### src/rtl/block_counter_pkg.sv
// Shared definitions for the ChaCha block counter: FSM state encoding and the
// standard counter widths.
package block_counter_pkg;

  typedef enum logic [1:0] {
    StIdle      = 2'd0,
    StRun       = 2'd1,
    StExhausted = 2'd2
  } ctr_state_e;

  // RFC 8439 uses a 32-bit block counter; the original ChaCha uses 64 bits.
  localparam int unsigned CtrBitsRfc8439 = 32;
  localparam int unsigned CtrBitsOrig    = 64;

endpackage

### src/rtl/block_counter_core.sv
// Block-number register with increment and terminal-count detect.
// Priority: reset > clear > load > increment.
module block_counter_core #(
  parameter int unsigned           CTR_BITS      = 32,
  parameter logic [CTR_BITS-1:0]   INITIAL_VALUE = '0
) (
  input  logic                clk,
  input  logic                rst_n,
  input  logic                clear,
  input  logic                load,
  input  logic [CTR_BITS-1:0] load_value,
  input  logic                incr,
  output logic [CTR_BITS-1:0] ctr,
  output logic                at_max
);

  logic [CTR_BITS-1:0] ctr_q, ctr_d;

  always_comb begin
    ctr_d = ctr_q;
    if (clear) begin
      ctr_d = INITIAL_VALUE;
    end else if (load) begin
      ctr_d = load_value;
    end else if (incr) begin
      // Natural modulo-2^CTR_BITS roll-over.
      ctr_d = ctr_q + {{(CTR_BITS-1){1'b0}}, 1'b1};
    end
  end

  always_ff @(posedge clk) begin
    if (!rst_n) begin
      ctr_q <= INITIAL_VALUE;
    end else begin
      ctr_q <= ctr_d;
    end
  end

  assign ctr    = ctr_q;
  assign at_max = &ctr_q;

endmodule

### src/rtl/block_counter.sv
// ChaCha block-number issuer: IDLE/RUN/EXHAUSTED FSM with a valid/ready
// handshake around the block_counter_core register.
module block_counter
  import block_counter_pkg::*;
#(
  parameter int unsigned         CTR_BITS      = CtrBitsRfc8439,
  parameter logic [CTR_BITS-1:0] INITIAL_VALUE = '0,
  parameter bit                  WRAP_EN       = 1'b0
) (
  input  logic                clk_i,
  input  logic                rst_ni,
  input  logic                clear_i,
  input  logic                load_i,
  input  logic [CTR_BITS-1:0] load_value_i,
  output logic                ctr_valid_o,
  input  logic                ctr_ready_i,
  output logic [CTR_BITS-1:0] ctr_o,
  output logic                exhausted_o,
  output logic                wrapped_o
);

  ctr_state_e state_q, state_d;
  logic       wrapped_q, wrapped_d;
  logic       transfer;
  logic       incr;
  logic       at_max;

  // Outputs come straight from registered state, so ready never reaches valid.
  assign transfer = (state_q == StRun) && ctr_ready_i;

  always_comb begin
    state_d   = state_q;
    wrapped_d = wrapped_q;
    incr      = 1'b0;
    if (clear_i) begin
      state_d   = StIdle;
      wrapped_d = 1'b0;
    end else if (load_i) begin
      state_d   = StRun;
      wrapped_d = 1'b0;
    end else if (transfer) begin
      if (!at_max) begin
        incr = 1'b1;
      end else if (WRAP_EN) begin
        incr      = 1'b1;
        wrapped_d = 1'b1;
      end else begin
        state_d = StExhausted;
      end
    end
  end

  always_ff @(posedge clk_i) begin
    if (!rst_ni) begin
      state_q   <= StIdle;
      wrapped_q <= 1'b0;
    end else begin
      state_q   <= state_d;
      wrapped_q <= wrapped_d;
    end
  end

  block_counter_core #(
    .CTR_BITS      (CTR_BITS),
    .INITIAL_VALUE (INITIAL_VALUE)
  ) u_core (
    .clk        (clk_i),
    .rst_n      (rst_ni),
    .clear      (clear_i),
    .load       (load_i),
    .load_value (load_value_i),
    .incr       (incr),
    .ctr        (ctr_o),
    .at_max     (at_max)
  );

  assign ctr_valid_o = (state_q == StRun);
  assign exhausted_o = !WRAP_EN && (state_q == StExhausted);
  assign wrapped_o   = WRAP_EN && wrapped_q;

endmodule

### config.mk
export PLATFORM = ihp-sg13g2
export DESIGN_NAME = block_counter
export DESIGN_NICKNAME = d
export VERILOG_FILES = /design/src/rtl/block_counter_pkg.sv /design/src/rtl/block_counter_core.sv /design/src/rtl/block_counter.sv
export SDC_FILE = /design/constraint.sdc
export NUM_CORES = 1
export LEC_CHECK = 0
export BUFFER_PORTS_ARGS = -buffer_cell sg13g2_buf_2
export CORE_MARGIN = 25
export CORE_UTILIZATION = 30
export DETAILED_ROUTE_END_ITERATION = 7
export PLACE_DENSITY = 0.57
export SETUP_SLACK_MARGIN = 0.5
export SLEW_MARGIN = 5
export SYNTH_ARGS = -nofsm -noshare
export SYNTH_HDL_FRONTEND = slang
export SYNTH_SLANG_ARGS = --single-unit
### constraint.sdc
create_clock -name clk_i -period 1.4 [get_ports clk_i]
set_input_delay 0.07 -clock clk_i [delete_from_list [all_inputs] [get_ports clk_i]]
set_output_delay 0.07 -clock clk_i [all_outputs]
set_load 0.02 [all_outputs]
After elaboration in Yosys (flattened, before gate mapping)
Cells that the tools add are included.
{ "op_classes": {"add_sub_neg": 1, "mul": 0, "div": 0, "magnitude_cmp": 0, "n_eq_ne": 2, "n_shift": 0, "mux": 9, "bitwise_logic": 1, "n_reduce_logical": 9} }
{ "ops": {"columns": ["cell", "count"], "rows": [
  ["$mux W32", 2],
  ["$reduce_and A33 Y1", 1],
  ["$add A32 B1 Y32 const B", 1],
  ["$reduce_and A32 Y1", 1],
  ["$mux W1", 7],
  ["$reduce_bool A2 Y1", 3],
  ["$reduce_or A3 Y1", 1],
  ["$eq A2 B1 Y1 const B", 1],
  ["$eq A2 B2 Y1 const B", 1],
  ["$reduce_and A2 Y1", 1],
  ["$reduce_or A2 Y1", 1],
  ["$logic_and A1 B1 Y1", 1],
  ["$not A1 Y1", 1]
]} }
{ "word_totals": {"register_bits": 34, "latch_bits": 0, "mem_bits_rw": 0, "rom_bits": 0, "input_bits": 37, "word_cells": 25, "memories": 0} }

Longest topological paths before layout
Gate-level depths: netlist of run 1.
{ "logic_depth": {"depth_word": 7, "depth_mapped": 7} }

Modules after synthesis
A second synthesis of run 1 with hierarchy kept.
{ "unflattened": {"cells_unflattened": 299, "hier_area_um2": 4390.8} }
{ "by_module_without_submodules": {"columns": ["module", "instances", "cells_each", "area_each_um2", "seq_area_each_um2"], "rows": [
  ["block_counter_core", 1, 283, 4155.0, 1567.6],
  ["block_counter", 1, 16, 235.9, 98.0]
]} }

Worst setup path after synthesis of run 1
Ideal clock, no wire load.
{ "synth_timing": {"path_type": "register -> register", "start": "register u_core.ctr_q[6] (netlist: u_core.ctr[6])", "end": "register u_core.ctr_q[29] (netlist: u_core.ctr[29])", "setup_ns": 0.128, "arrival_ns": 1.235, "t_required_ns": 1.272, "slack_ns": 0.036, "path_stages_with_launch": 7, "path_buffers": 0, "synth_period_minus_slack_ns": 1.364, "cell_sequence": "dfrbpq_1 > nand4_1 > nor4_2 > nand3_1 > nor4_2 > xnor2_1 > a21oi_1"} }
{ "synth_via": {"elab_chain_len": 6, "elab_cells_between_ends": 9, "classes_between": "1 x add/sub; 6 x mux; 2 x reduce/logical"} }
{ "synth_rtl": {"columns": ["item", "line", "rtl"], "rows": [
  ["start, declared", "block_counter_core.sv:17", "logic [CTR_BITS-1:0] ctr_q, ctr_d;"],
  ["start signal, assigned", "block_counter_core.sv:35", "ctr_q <= ctr_d;"],
  ["branches (longest 6 deep; another with $add A32 B1 Y32)", null, null]
]} }
Several ways; the timed one is not identified. The select of a mux whose other input is x is not followed.
A chain may end at the register's enable or synchronous reset.

Worst setup path in the final report of run 1
{ "layout_timing": {"start": "register u_core.ctr_q[24] (netlist: u_core.ctr[24])", "end": "register u_core.ctr_q[1] (netlist: u_core.ctr[1])"} }
{ "layout_via": {"elab_chain_len": 6} }
{ "layout_rtl": {"columns": ["item", "line", "rtl"], "rows": [
  ["$reduce_and A32 Y1", "block_counter_core.sv:40", "assign at_max = &ctr_q;"],
  ["$mux W1", "block_counter.sv:42", "if (!at_max) begin"],
  ["$mux W1", "block_counter.sv:41", "end else if (transfer) begin"],
  ["$mux W1", "block_counter.sv:38", "end else if (load_i) begin"],
  ["$mux W1", "block_counter.sv:35", "if (clear_i) begin"],
  ["$reduce_bool A2 Y1 (no line)", null, null]
]} }
Every way passes these cells.

==> summary.md, run 1 <==
Leftover overflow at the end of global routing: 0. The routed layout has 2030 vias. The total cell area at the placement stage was 4740 µm². The run gives 1690 µm² as the sequential cell area in the final layout.

STA classifies the critical path startpoint as a flip-flop. After detailed routing, the average wire length per cell comes to 24.5 µm. The pre-antenna-repair detailed-routing pass consisted of 4 iterations. The endpoint of the worst hold path is u_core.ctr[28]. The initial DRC count was 56; the number of well-tap cells placed was 0. Setup slack on the worst reg-to-reg path comes out at 50 ps. Worst-case headroom to the max-slew limit: 0.888. Detailed-route wire length: 9520 µm.

Once detail routing completed, the nets flagged for antenna violations numbered 0. The signal on the critical path passes through nand4_1 -> nor4_2 -> buf_2 -> nand4_1 -> buf_2 -> buf_8 -> nand3_1 -> xor2_1 -> a21oi_1. The worst hold path begins at load_value_i[28].

The clock arrives with 7.80 ps of skew. The global-route wire length before repair is 14300 µm. The worst register-to-register path ends at u_core.ctr[1]. The number of global-route vias before repair came out at 2163. Entering global routing, the biggest net connects 9 pins. Reg-to-reg critical path startpoint: u_core.ctr[24]. Max-cap violations in this run came to 0.

Counting along the longest clock path gives a buffer depth of 2. The fraction of the mapped netlist area in simple logic gates came out at 0.226. Setup repair after global routing could not meet its margin everywhere. The start-to-end type of the worst setup path is reg -> reg.

The run gives 0 as the number of endpoints with negative hold slack in the final report. The run gives 0 as the residual DRC count. The repair_antennas step left the layout with diodes totalling 0.

The vias per cell was 5.22. The footprint of the multi-input gates came out at 1910 µm². The tools report the smallest hold slack as 18.7 ps.

The most critical setup path has its startpoint at u_core.ctr[24]. The max-fanout violation count was 0; the area growth from synthesis to layout was 44.1%. Detailed placement ended at an HPWL of 7710 µm. The area of the mapped netlist came out at 3590 µm².

Total of flip-flops plus latches after synthesis: 34. The maximum single-stage delay on the critical path came out at 210 ps. For the non-filler instance count after layout, the log shows 389. The count of buffers inserted at the top-level ports is 70.

The root buffer cell chosen for the clock tree is sg13g2_buf_4. The maximum net fanout on the critical path is 8. The die covers 25400 µm². The number of cells on the worst hold path was 3; the count of fill cells added during filler insertion was 745. By area, the combinational part of the netlist is dominated by simple AND/OR/NAND/NOR gates. STA puts the critical path data arrival time at 1450 ps. The finished cells cover 5180 µm².

The fraction of synthesized area in multiplexers was 0. The slowest stage of the critical path belongs to the cell sg13g2_dfrbpq_2. Data on the critical path is required at its endpoint by 1500 ps. The slew at the pin with the worst max-slew slack is 281 ps, and the number of endpoints failing setup at the final stage is 0. Total of warnings raised by yosys: 1. Based on the critical path, the design can be clocked at up to 740 MHz. The worst path in the final design needs a cycle of 1350 ps, including I/O delays and setup.

I/O pin total: 72. The post-route clock period utilization works out to 0.965. For the overall routing resource usage, the log shows 0.0507. CTS buffer count: 9. Primary flip-flop cell chosen by synthesis mapping: sg13g2_dfrbpq_1. The sequential element share of the synthesized area was 0.464.

Number of nets at the end of the flow: 421. Synthesized-area fraction occupied by ao, oa, aoi and oai cells: 0.169. The run gives 0 as the final number of max-transition violations. After floorplanning, the core was sized to cover 11500 µm². The register clock-pin slew on the reported worst setup and hold paths works out to 40 ps. The cell count after synthesis came out at 232. At the end of routability-driven placement, the weighted congestion stood at 0.512. For the overall power consumption, the log shows 2.09 mW. The effective utilization at floorplan is 0.312, and the number of placed cells counting well taps is 354.

Prior to clock tree synthesis, the placed netlist has a worst setup slack of -8.05 ps. After layout, the worst setup slack is 49.5 ps. The vertical die dimension was 159 µm; the distinct cell type count after synthesis was 29. The XOR/XNOR share of the synthesized area is 0.0929.

The number of antenna violations at the first check in global routing is 0, and the number of levels the H-tree was split into is 3. IR analysis of the VDD net gives a maximum drop of 5.03 mV. The mean instance size in the synthesized netlist is 15.5 µm². Power spread over the standard cell area amounts to 404 nW/µm². TritonCTS built the clock tree.

Clock tree synthesis found a total of 34 sinks. The chip width is 159 µm, and the final core utilization is 0.449. The flow ran to the end, and the final reports show no timing, DRC or antenna violations.

For this design the static power due to leakage is 413 nW. Summed over all failing endpoints, the final setup total negative slack is 0 ps. The share of final-layout standard cells stronger than drive strength 1 works out to 0.357.

Classification of the worst-slack hold path: in -> reg. The initialized floorplan defines 28 standard-cell rows. The worst setup path is captured at a flip-flop. The clock latency on the worst-skew pair came out at 230 ps.

Counting cells, the worst reg-to-reg path comes to 9.
[layout make-up]
type,count,share of cell area
clock buffer,10,0.0266
clock inverter,6,0.00631
inverter,11,0.0116
multi-input combinational,172,0.369
sequential,34,0.327
tie,35,0.0491
timing repair buffer,121,0.211
[critical path, delay by kind of cell (launching register included)]
family / cells / cell delay [ps]
buffers and inverters: 3 / 360
and+or+nand+nor: 4 / 500
DFF: 1 / 210
xor gates and xnor gates: 1 / 110
AOI/OAI and AO/OA: 1 / 60
[cell usage in the layout, fill, tap and decap left out, types with 4 or more instances in the layout]
cell type and count:
sg13g2_buf_2 82, sg13g2_o21ai_1 35, sg13g2_buf_1 35, sg13g2_tiehi 34
sg13g2_a21oi_1 27, sg13g2_dfrbpq_1 19, sg13g2_inv_1 17, sg13g2_xnor2_1 16
sg13g2_dfrbpq_2 15, sg13g2_nand2_1 13, sg13g2_nand3_1 12, sg13g2_buf_4 10
sg13g2_nand4_1 9, sg13g2_nor4_2 9, sg13g2_nor3_2 8, sg13g2_nor2_1 7
sg13g2_xor2_1 7, sg13g2_nand2b_1 4
[layer usage]
| metal | up-vias | routed length, µm | track usage |
|---|---|---|---|
| Metal5 | - | 3 | 0 |
| Metal1 | 1121 | - | - |
| Metal4 | 2 | 108 | 0 |
| Metal2 | 888 | 4870 | 0.122 |
| Metal3 | 19 | 4540 | 0.0849 |
[flip-flops by register name (all words and copies together), names as in the netlist]
| signal | count |
|---|---|
| u_core.ctr | 32 |
| state_q | 2 |
[timing repair]
action                                  CTS  global route
pin swaps                                23            13
setup buffers                            15             3
endpoints found under the hold margin     0             1
endpoints found under the setup margin   34            35
resized for setup                        11            11
hold buffers                              0             1
[kinds of logic (layout without fill, tap and decap cells)]
| logic type | after synthesis | after routing |
|---|---|---|
| buffers and inverters | 24 | 148 |
| AO/OA/AOI/OAI | 66 | 66 |
| other | 2 | 35 |
| AND/OR/NAND/NOR | 83 | 83 |
| XOR/XNOR | 23 | 23 |
| flip-flops | 34 | 34 |
[worst max path at each step]
stage                      to  slack (ps)  cells past startpoint
2_1_floorplan  u_core.ctr[29]          60                      6
5_1_grt         u_core.ctr[2]         -50                      9
4_1_cts        u_core.ctr[29]          90                      8
6_report        u_core.ctr[1]          50                      9
3_5_place_dp   u_core.ctr[29]          -8                      7
3_3_place_gp   u_core.ctr[29]          40                      7
[synth_stat cells, types with 2 or more instances]
| cell type | n | share of area |
|---|---|---|
| sg13g2_a21oi_1 | 29 | 0.073 |
| sg13g2_o21ai_1 | 35 | 0.088 |
| sg13g2_inv_1 | 11 | 0.017 |
| sg13g2_and3_1 | 2 | 0.0071 |
| sg13g2_xor2_1 | 7 | 0.028 |
| sg13g2_nor3_1 | 10 | 0.025 |
| sg13g2_nand2_1 | 15 | 0.030 |
| sg13g2_nand2b_1 | 5 | 0.013 |
| sg13g2_xnor2_1 | 16 | 0.065 |
| sg13g2_nor2_1 | 10 | 0.020 |
| sg13g2_nand4_1 | 9 | 0.027 |
| sg13g2_and4_1 | 2 | 0.0081 |
| sg13g2_buf_1 | 11 | 0.022 |
| sg13g2_nor4_1 | 6 | 0.018 |
| sg13g2_nand3_1 | 12 | 0.030 |
| sg13g2_buf_2 | 2 | 0.0051 |
| sg13g2_nor2b_1 | 2 | 0.0051 |
| sg13g2_or3_1 | 2 | 0.0071 |
| sg13g2_nor4_2 | 3 | 0.018 |
| sg13g2_dfrbpq_1 | 34 | 0.46 |
[report_power, final]
group	internal (mW)	switching, mW	total (mW)
clock network	0.256	0.251	0.508
logic	0.0826	0.117	0.200
registers	1.36	0.0202	1.38
total	1.70	0.388	2.09
Power figures use the tool's default switching activity.
==> run 2, diff against run 1 <==
--- a/config.mk
+++ b/config.mk
@@ -7,9 +7,9 @@
 export LEC_CHECK = 0
 export BUFFER_PORTS_ARGS = -buffer_cell sg13g2_buf_2
 export CORE_MARGIN = 25
-export CORE_UTILIZATION = 30
+export CORE_UTILIZATION = 45
 export DETAILED_ROUTE_END_ITERATION = 7
-export PLACE_DENSITY = 0.57
+export PLACE_DENSITY = 0.79
 export SETUP_SLACK_MARGIN = 0.5
 export SLEW_MARGIN = 5
 export SYNTH_ARGS = -nofsm -noshare
==> constraint.sdc (replaced) <==
create_clock -name clk_i -period 1.4 [get_ports clk_i]
set_input_delay 0.14 -clock clk_i [delete_from_list [all_inputs] [get_ports clk_i]]
set_output_delay 0.14 -clock clk_i [all_outputs]
set_load 0.02 [all_outputs]
==> summary.md, run 2 (synthesized netlist as in run 1, its figures left out) <==
The peak clock frequency supported by timing was 698 MHz. For this block, the initial DRC count from the detailed router was 250. Entering global routing, the biggest net connects 9 pins.

The worst setup skew after layout came out at 5.16 ps. For this run, the number of standard cells in the final layout without fillers is 418. Clock tree synthesis inserted a total of 9 buffers. Clock latency on the worst-skew pair: 230 ps. The number of antenna diodes in the final layout is 0. The tools report the max-fanout violation count as 0. For the smallest hold slack, the log shows 81.4 ps. Clock-pin slew was measured on the worst setup and hold paths at 40 ps. The tools report the total die area as 19400 µm². Setup repair after global routing could not meet its margin everywhere.

The global-route wire length before repair is 14600 µm, and the HPWL after detailed placement is 7450 µm. Internal power: 1.71 mW. The run finished, with violations left. The number of buffers inserted for hold repair after clock tree synthesis came out at 0.

For this run, design rule violations remaining after detail routing come to 0. The checks that failed: negative setup slack. During tapcell insertion the tool placed 0 well taps.

The maximum ir drop on the vdd rail is 3.08 mV. Among all stages on the critical path, the largest delay is contributed by sg13g2_dfrbpq_2. In this run the deepest clock path goes through 2 buffers. The number of global-route vias before repair is 2214. The count of buffers inserted at the top-level ports works out to 70. The completed layout was analyzed and its total power is 2.11 mW. The run gives 1500 ps as the required time at the worst-slack endpoint. The share of final-layout standard cells stronger than drive strength 1 was 0.364. Setup violations remaining at the end of the flow were counted as 9.

In this run the vertical extent of the chip is 139 µm. The register with the most flip-flops in the layout has 32 of them. The tree built by TritonCTS fans out to 34 sinks.

Across the run, the number of max-cap violations was 0. The number of buffers and inverters on the critical path was 3. In the layout the commonest cells are 81 x sg13g2_buf_2, 61 x sg13g2_buf_1, 35 x sg13g2_o21ai_1, 34 x sg13g2_tiehi, 27 x sg13g2_a21oi_1. The minimum setup slack in the final design is -31.9 ps. The tools report the effective utilization at floorplan as 0.465. In this run the core area contains 23 standard-cell rows. The total via count after detailed routing came out at 2302. The min-delay analysis places its worst path in the category in -> reg.

The worst setup path is launched from a flip-flop. In the routed layout, each cell is associated on average with a via count of 5.51. The clock period minus final worst setup slack is 1430 ps, and the final cell area excluding filler cells is 5490 µm².

TritonCTS built the clock tree. The tools report the length of routed Metal3 wiring as 3930 µm. For the routed length on Metal2, the log shows 5860 µm. Detailed routing placed a total of 523 µm of wire on Metal4.

The number of placed cells counting well taps was 349; the switching power was 399 µW. The kind of cell adding the most delay to the critical path is simple AND/OR/NAND/NOR gates. The final layout contains 450 nets.

The combinational fraction of design power is 0.100, and the power density over the cells is 384 nW/µm². The logs give 3 for the number of levels the H-tree was split into and 0.0678 for the overall routing resource usage. The static leakage power is 176 nW, and the critical path arrival is 1540 ps.

The share of total power consumed by net switching works out to 0.190. After detailed routing, the average wire length per cell comes to 24.7 µm. The start-to-end type of the worst setup path was reg -> reg. For the pin with the worst max-slew slack, the measured transition is 193 ps. The region available for standard cell placement spans 7720 µm². The part of the power in registers is 0.657. The buffer cell driving the clock tree root is sg13g2_buf_4. The maximum single-stage delay on the critical path is 200 ps. The tools report the number of antenna violations at the first check in global routing as 0. The post-route clock period utilization was 1.02; the maximum net fanout on the critical path was 7.

The number of endpoints with negative hold slack in the final report was 0; the I/O pin total was 72. For the total iterations of the first detailed-routing run, the log shows 4. The detailed-route wire length came out at 10300 µm.

STA classifies the critical path endpoint as a flip-flop. The area growth from synthesis to layout works out to 52.7%. Routability-driven placement finished with a final weighted congestion of 0.525. Commonest non-fill, non-tap cell in the layout: sg13g2_buf_2.

The count of nets left with antenna violations once routing finished came out at 0. In the final timing run, aggregate negative setup slack is -140 ps. For the total cell area at the placement stage, the log shows 4700 µm². Traced cell by cell, the critical path runs through nand4_1 -> nor4_2 -> buf_2 -> buf_1 -> nand4_1 -> buf_2 -> nand3_1 -> xor2_1 -> a21oi_1.

The clock network power share is 0.243, and the chip width is 139 µm. The worst-case headroom to the max-slew limit came out at 0.923. The final number of max-transition violations was 0; the leftover overflow at the end of global routing was 0.
## run 2: changes by cell type in the layout (fill, tap and decap cells not counted), sizes merged
cell / delta
buf: +30
dlygate4sd3: -1
## run 2: power groups by stage
stage / Sequential [mW] / Combinational [mW] / Clock, mW
finish: 1.38 / 0.210 / 0.512
global route: 1.39 / 0.232 / 0.569
CTS: 1.38 / 0.194 / 0.517
detailed placement: 1.40 / 0.185 / 0
global placement: 1.40 / 0.182 / 0
floorplan: 1.42 / 0.0747 / 0
## run 2: layout make-up
class / instances / area (µm²)
Clock buffer: 10 / 138
Sequential cell: 34 / 1700
Inverter: 11 / 61.7
Fill cell: 355 / 2230
Tie cell: 35 / 254
Timing Repair Buffer: 150 / 1370
Multi-Input combinational cell: 172 / 1930
Clock inverter: 6 / 32.7
## run 2: stage by stage
stage	utilization	setup WS, ps
finish	0.711	-31.9
global route	0.711	-112
CTS	0.667	43.8
detailed placement	0.609	-45.6
global placement	0.609	7.34
floorplan	-	61.9
## run 2: worst register-to-register path: cells and delay by family, from the launching register on
kind | cells | stage delay [ps]
AND/OR/NAND/NOR | 4 | 510
buffers and inverters | 3 | 380
flip-flops | 1 | 200
XOR/XNOR | 1 | 140
AO/OA/AOI/OAI | 1 | 80
## run 2: path summary, 6_finish.rpt
path	start	to	slack [ps]	depth (start not counted)
setup / recovery	u_core.ctr[9]	u_core.ctr[4]	-30	9
hold / removal	load_value_i[28]	u_core.ctr[28]	80	3
setup reg to reg	u_core.ctr[9]	u_core.ctr[4]	-30	9
hold reg to reg	state_q[0]	state_q[0]	330	2
## run 2: what timing repair did
item                                    in CTS  in global routing
gates resized for setup                     16                 27
setup buffers                               28                 25
endpoints found under the setup margin      35                 35
pin swaps                                   30                 25
endpoints found under the hold margin        0                  0
## run 2: per-layer routing
layer | up-vias | track usage | share of wire
Metal5 | - | 0 | 0
Metal4 | 0 | 0 | 0.051
Metal3 | 96 | 0.0936 | 0.38
Metal2 | 1028 | 0.189 | 0.57
Metal1 | 1178 | - | -
==> run 3, diff against run 2 <==
--- a/config.mk
+++ b/config.mk
@@ -7,9 +7,10 @@
 export LEC_CHECK = 0
 export BUFFER_PORTS_ARGS = -buffer_cell sg13g2_buf_2
 export CORE_MARGIN = 25
-export CORE_UTILIZATION = 45
+export CORE_UTILIZATION = 52
 export DETAILED_ROUTE_END_ITERATION = 7
-export PLACE_DENSITY = 0.79
+export GPL_TIMING_DRIVEN = 0
+export PLACE_DENSITY = 0.86
 export SETUP_SLACK_MARGIN = 0.5
 export SLEW_MARGIN = 5
 export SYNTH_ARGS = -nofsm -noshare
==> constraint.sdc (replaced) <==
create_clock -name clk_i -period 1.5 [get_ports clk_i]
set_input_delay 0.15 -clock clk_i [delete_from_list [all_inputs] [get_ports clk_i]]
set_output_delay 0.15 -clock clk_i [all_outputs]
set_load 0.02 [all_outputs]
==> summary.md, run 3 (synthesized netlist as in run 1, its figures left out) <==
The run gives 0 as the residual DRC count. Grouping stages by cell kind, the critical path spends the most delay in simple AND/OR/NAND/NOR gates. The maximum buffer depth of the clock tree was 2.

The number of placed cells counting well taps is 348. The tools report the clock latency on the worst-skew pair as 230 ps. The number of antenna diodes in the final layout is 0. The tools report the endpoint of the worst hold path as u_core.ctr[15]. The total area inside the core boundary comes to 6550 µm².

The tree built by TritonCTS fans out to 34 sinks. The length of routed Metal3 wiring was 4680 µm; the final weighted congestion in routability-driven placement was 0.514. The logs give 0.548 for the effective utilization at floorplan and 0 for the number of well-tap cells placed. Setup violations remaining at the end of the flow were counted as 0. In this run the worst hold path is classified as in -> reg. In this run the critical register-to-register path is launched from u_core.ctr[16]. The share of final-layout standard cells stronger than drive strength 1 works out to 0.362. The logs give 393 µW for the switching power and 0 for the max-fanout violation count. From synthesis to final layout, the design area changed by 51.1%.

The worst-case headroom to the max-slew limit was 0.899. Across the run, the number of max-cap violations was 0. Cell internal power was estimated by the tool at 1.59 mW.

In this run the register-to-register setup slack is 20 ps. The site row count is 21. The first TritonRoute pass finished after 4 iterations.

The flow ran to the end, and the final reports show no timing, DRC or antenna violations. Among all stages on the critical path, the largest delay is contributed by sg13g2_nor4_2. Worst setup skew after layout: 7.70 ps.

The worst-case IR drop observed on VDD is 2.60 mV. The first routing iteration left 264 violations. The HPWL after detailed placement is 7590 µm. The number of global-route vias before repair was 2295. The number of buffers and inverters on the critical path is 2.

The post-route clock period utilization is 0.985, and the number of flip-flops in the largest register is 32. The tools report the number of endpoints with negative hold slack in the final report as 0. The type of destination of the critical path is a flip-flop. The mean routed wirelength per cell is 28.9 µm.

Data on the critical path is required at its endpoint by 1590 ps. During placement, the flow inserted port buffers numbering 70. The peak clock frequency supported by timing was 677 MHz. Overall routing resource usage: 0.0828.

The startpoint class of the critical path was a flip-flop. The library cells used most frequently in the layout, excluding fill and tap cells, are 78 x sg13g2_buf_2, 51 x sg13g2_buf_1, 35 x sg13g2_o21ai_1, 34 x sg13g2_tiehi, 26 x sg13g2_a21oi_1. After detailed routing, the number of vias per cell comes to 5.92. I/O pin total: 72. In this run the static leakage power is 113 nW. The worst hold path was traced through 3 stages.

Setup repair after global routing could not meet its margin everywhere. The routed length on Metal2 was 5880 µm; the power density over the cells was 365 nW/µm². The critical path is of the reg -> reg type. The tools report the number of levels the H-tree was split into as 3. Maximum single-stage delay on the critical path: 280 ps. The cell sitting at the root of the clock tree is a sg13g2_buf_4.

For the global-route wire length before repair, the log shows 16000 µm. Clock-pin slew was measured on the worst setup and hold paths at 50 ps. The endpoint identified for the worst register-to-register timing path is u_core.ctr[12].

Of all nets on the critical path, the largest fanout is 6. The remaining antenna violation count is 0. In this run, post-CTS hold repair placed 0 buffers. After detailed routing, the total wire length is 11700 µm. The library cell used most frequently in the layout, excluding fill and tap cells, is sg13g2_buf_2. The maximum number of pins on one net before global-route repair was 9; the number of nets at the end of the flow was 438.

In this run the horizontal extent of the chip is 133 µm. The routed design could run at a clock period as short as 1480 ps. The routed length on Metal4 came out at 1160 µm. For the non-filler instance count after layout, the log shows 406. The final number of max-transition violations was 0.

TritonCTS built the clock tree. The signal on the critical path passes through nand3_1 -> nor4_2 -> buf_1 -> and4_1 -> buf_8 -> nor3_1 -> xnor2_1 -> a21oi_2. The tools report the number of antenna violations at the first check in global routing as 0.

The total negative setup slack came out at 0 ps. The startpoint identified for the worst hold timing path is load_value_i[15]. The combinational fraction of design power is 0.101, and the slew at the pin with the worst max-slew slack is 254 ps.

For the total die area, the log shows 17700 µm². The logs give 0 for the leftover overflow at the end of global routing and 2403 for the total via count after detailed routing. The run gives 0.247 as the clock network power share. In this run the vertical extent of the chip is 133 µm.

The share of total power consumed by net switching was 0.198. The CTS buffer count was 9; the part of the power in registers was 0.652. At the worst endpoint, the arrival time is 1570 ps. The worst-case reg-to-reg path depth came out at 8.
-- run 3: changes by cell type in the layout (fill, tap and decap cells not counted), sizes merged --
cell	before	now
buf	160	148
-- run 3: cell type report --
class                      count  area [µm²]
tie                           35         254
inverter                      11        59.9
clock buffer                  10         138
clock inverter                 6        32.7
buffer                        13         129
timing repair buffer         125        1190
sequential                    34        1700
fill                         241        1130
multi-input combinational    172        1930
-- run 3: what timing repair did --
item,4_1_cts,5_1_grt
pin swaps,35,27
setup buffers,30,12
setup endpoints to repair,34,35
gates resized for setup,25,20
-- run 3: routing by layer --
metal | up-vias | share of wire | GRT usage
Metal1 | 1155 | - | -
Metal2 | 1096 | 0.50 | 0.224
Metal3 | 152 | 0.40 | 0.117
Metal4 | 0 | 0.099 | 0.00338
Metal5 | - | 0 | 0
-- run 3: per-stage QoR --
stage	instance area (µm²)	hold WS (ps)	total power [mW]	setup slack, ps	util
5_1_grt	5430	74.2	2.05	-61.3	0.828
4_1_cts	5240	94.3	1.95	164	0.799
3_5_place_dp	4700	324	1.48	-167	0.717
3_3_place_gp	4600	309	1.47	-60.6	0.702
6_report	5430	98.0	1.98	22.9	0.828
2_1_floorplan	3970	248	1.39	162	-
-- run 3: worst min-delay path, cell delays in order --
cell and delay, ps:
sg13g2_buf_2 60, sg13g2_nand2_1 30, sg13g2_a21oi_1 60
-- run 3: power by group through the flow --
stage | Clock [mW] | Combinational, mW | Sequential, mW
final | 0.489 | 0.201 | 1.29
after global routing | 0.536 | 0.219 | 1.29
after CTS | 0.476 | 0.185 | 1.29
after detailed placement | 0 | 0.175 | 1.31
after global placement | 0 | 0.164 | 1.31
after floorplan | 0 | 0.0697 | 1.32
-- run 3: worst max path at each step --
stage / slack [ps] / to / from / cells after the start
after floorplan: 160 / u_core.ctr[29] / u_core.ctr[11] / 6
after global placement: -60 / u_core.ctr[12] / u_core.ctr[2] / 6
after detailed placement: -170 / u_core.ctr[25] / u_core.ctr[16] / 7
after CTS: 160 / u_core.ctr[6] / u_core.ctr[6] / 9
after global routing: -60 / u_core.ctr[12] / u_core.ctr[2] / 8
final: 20 / u_core.ctr[12] / u_core.ctr[16] / 8
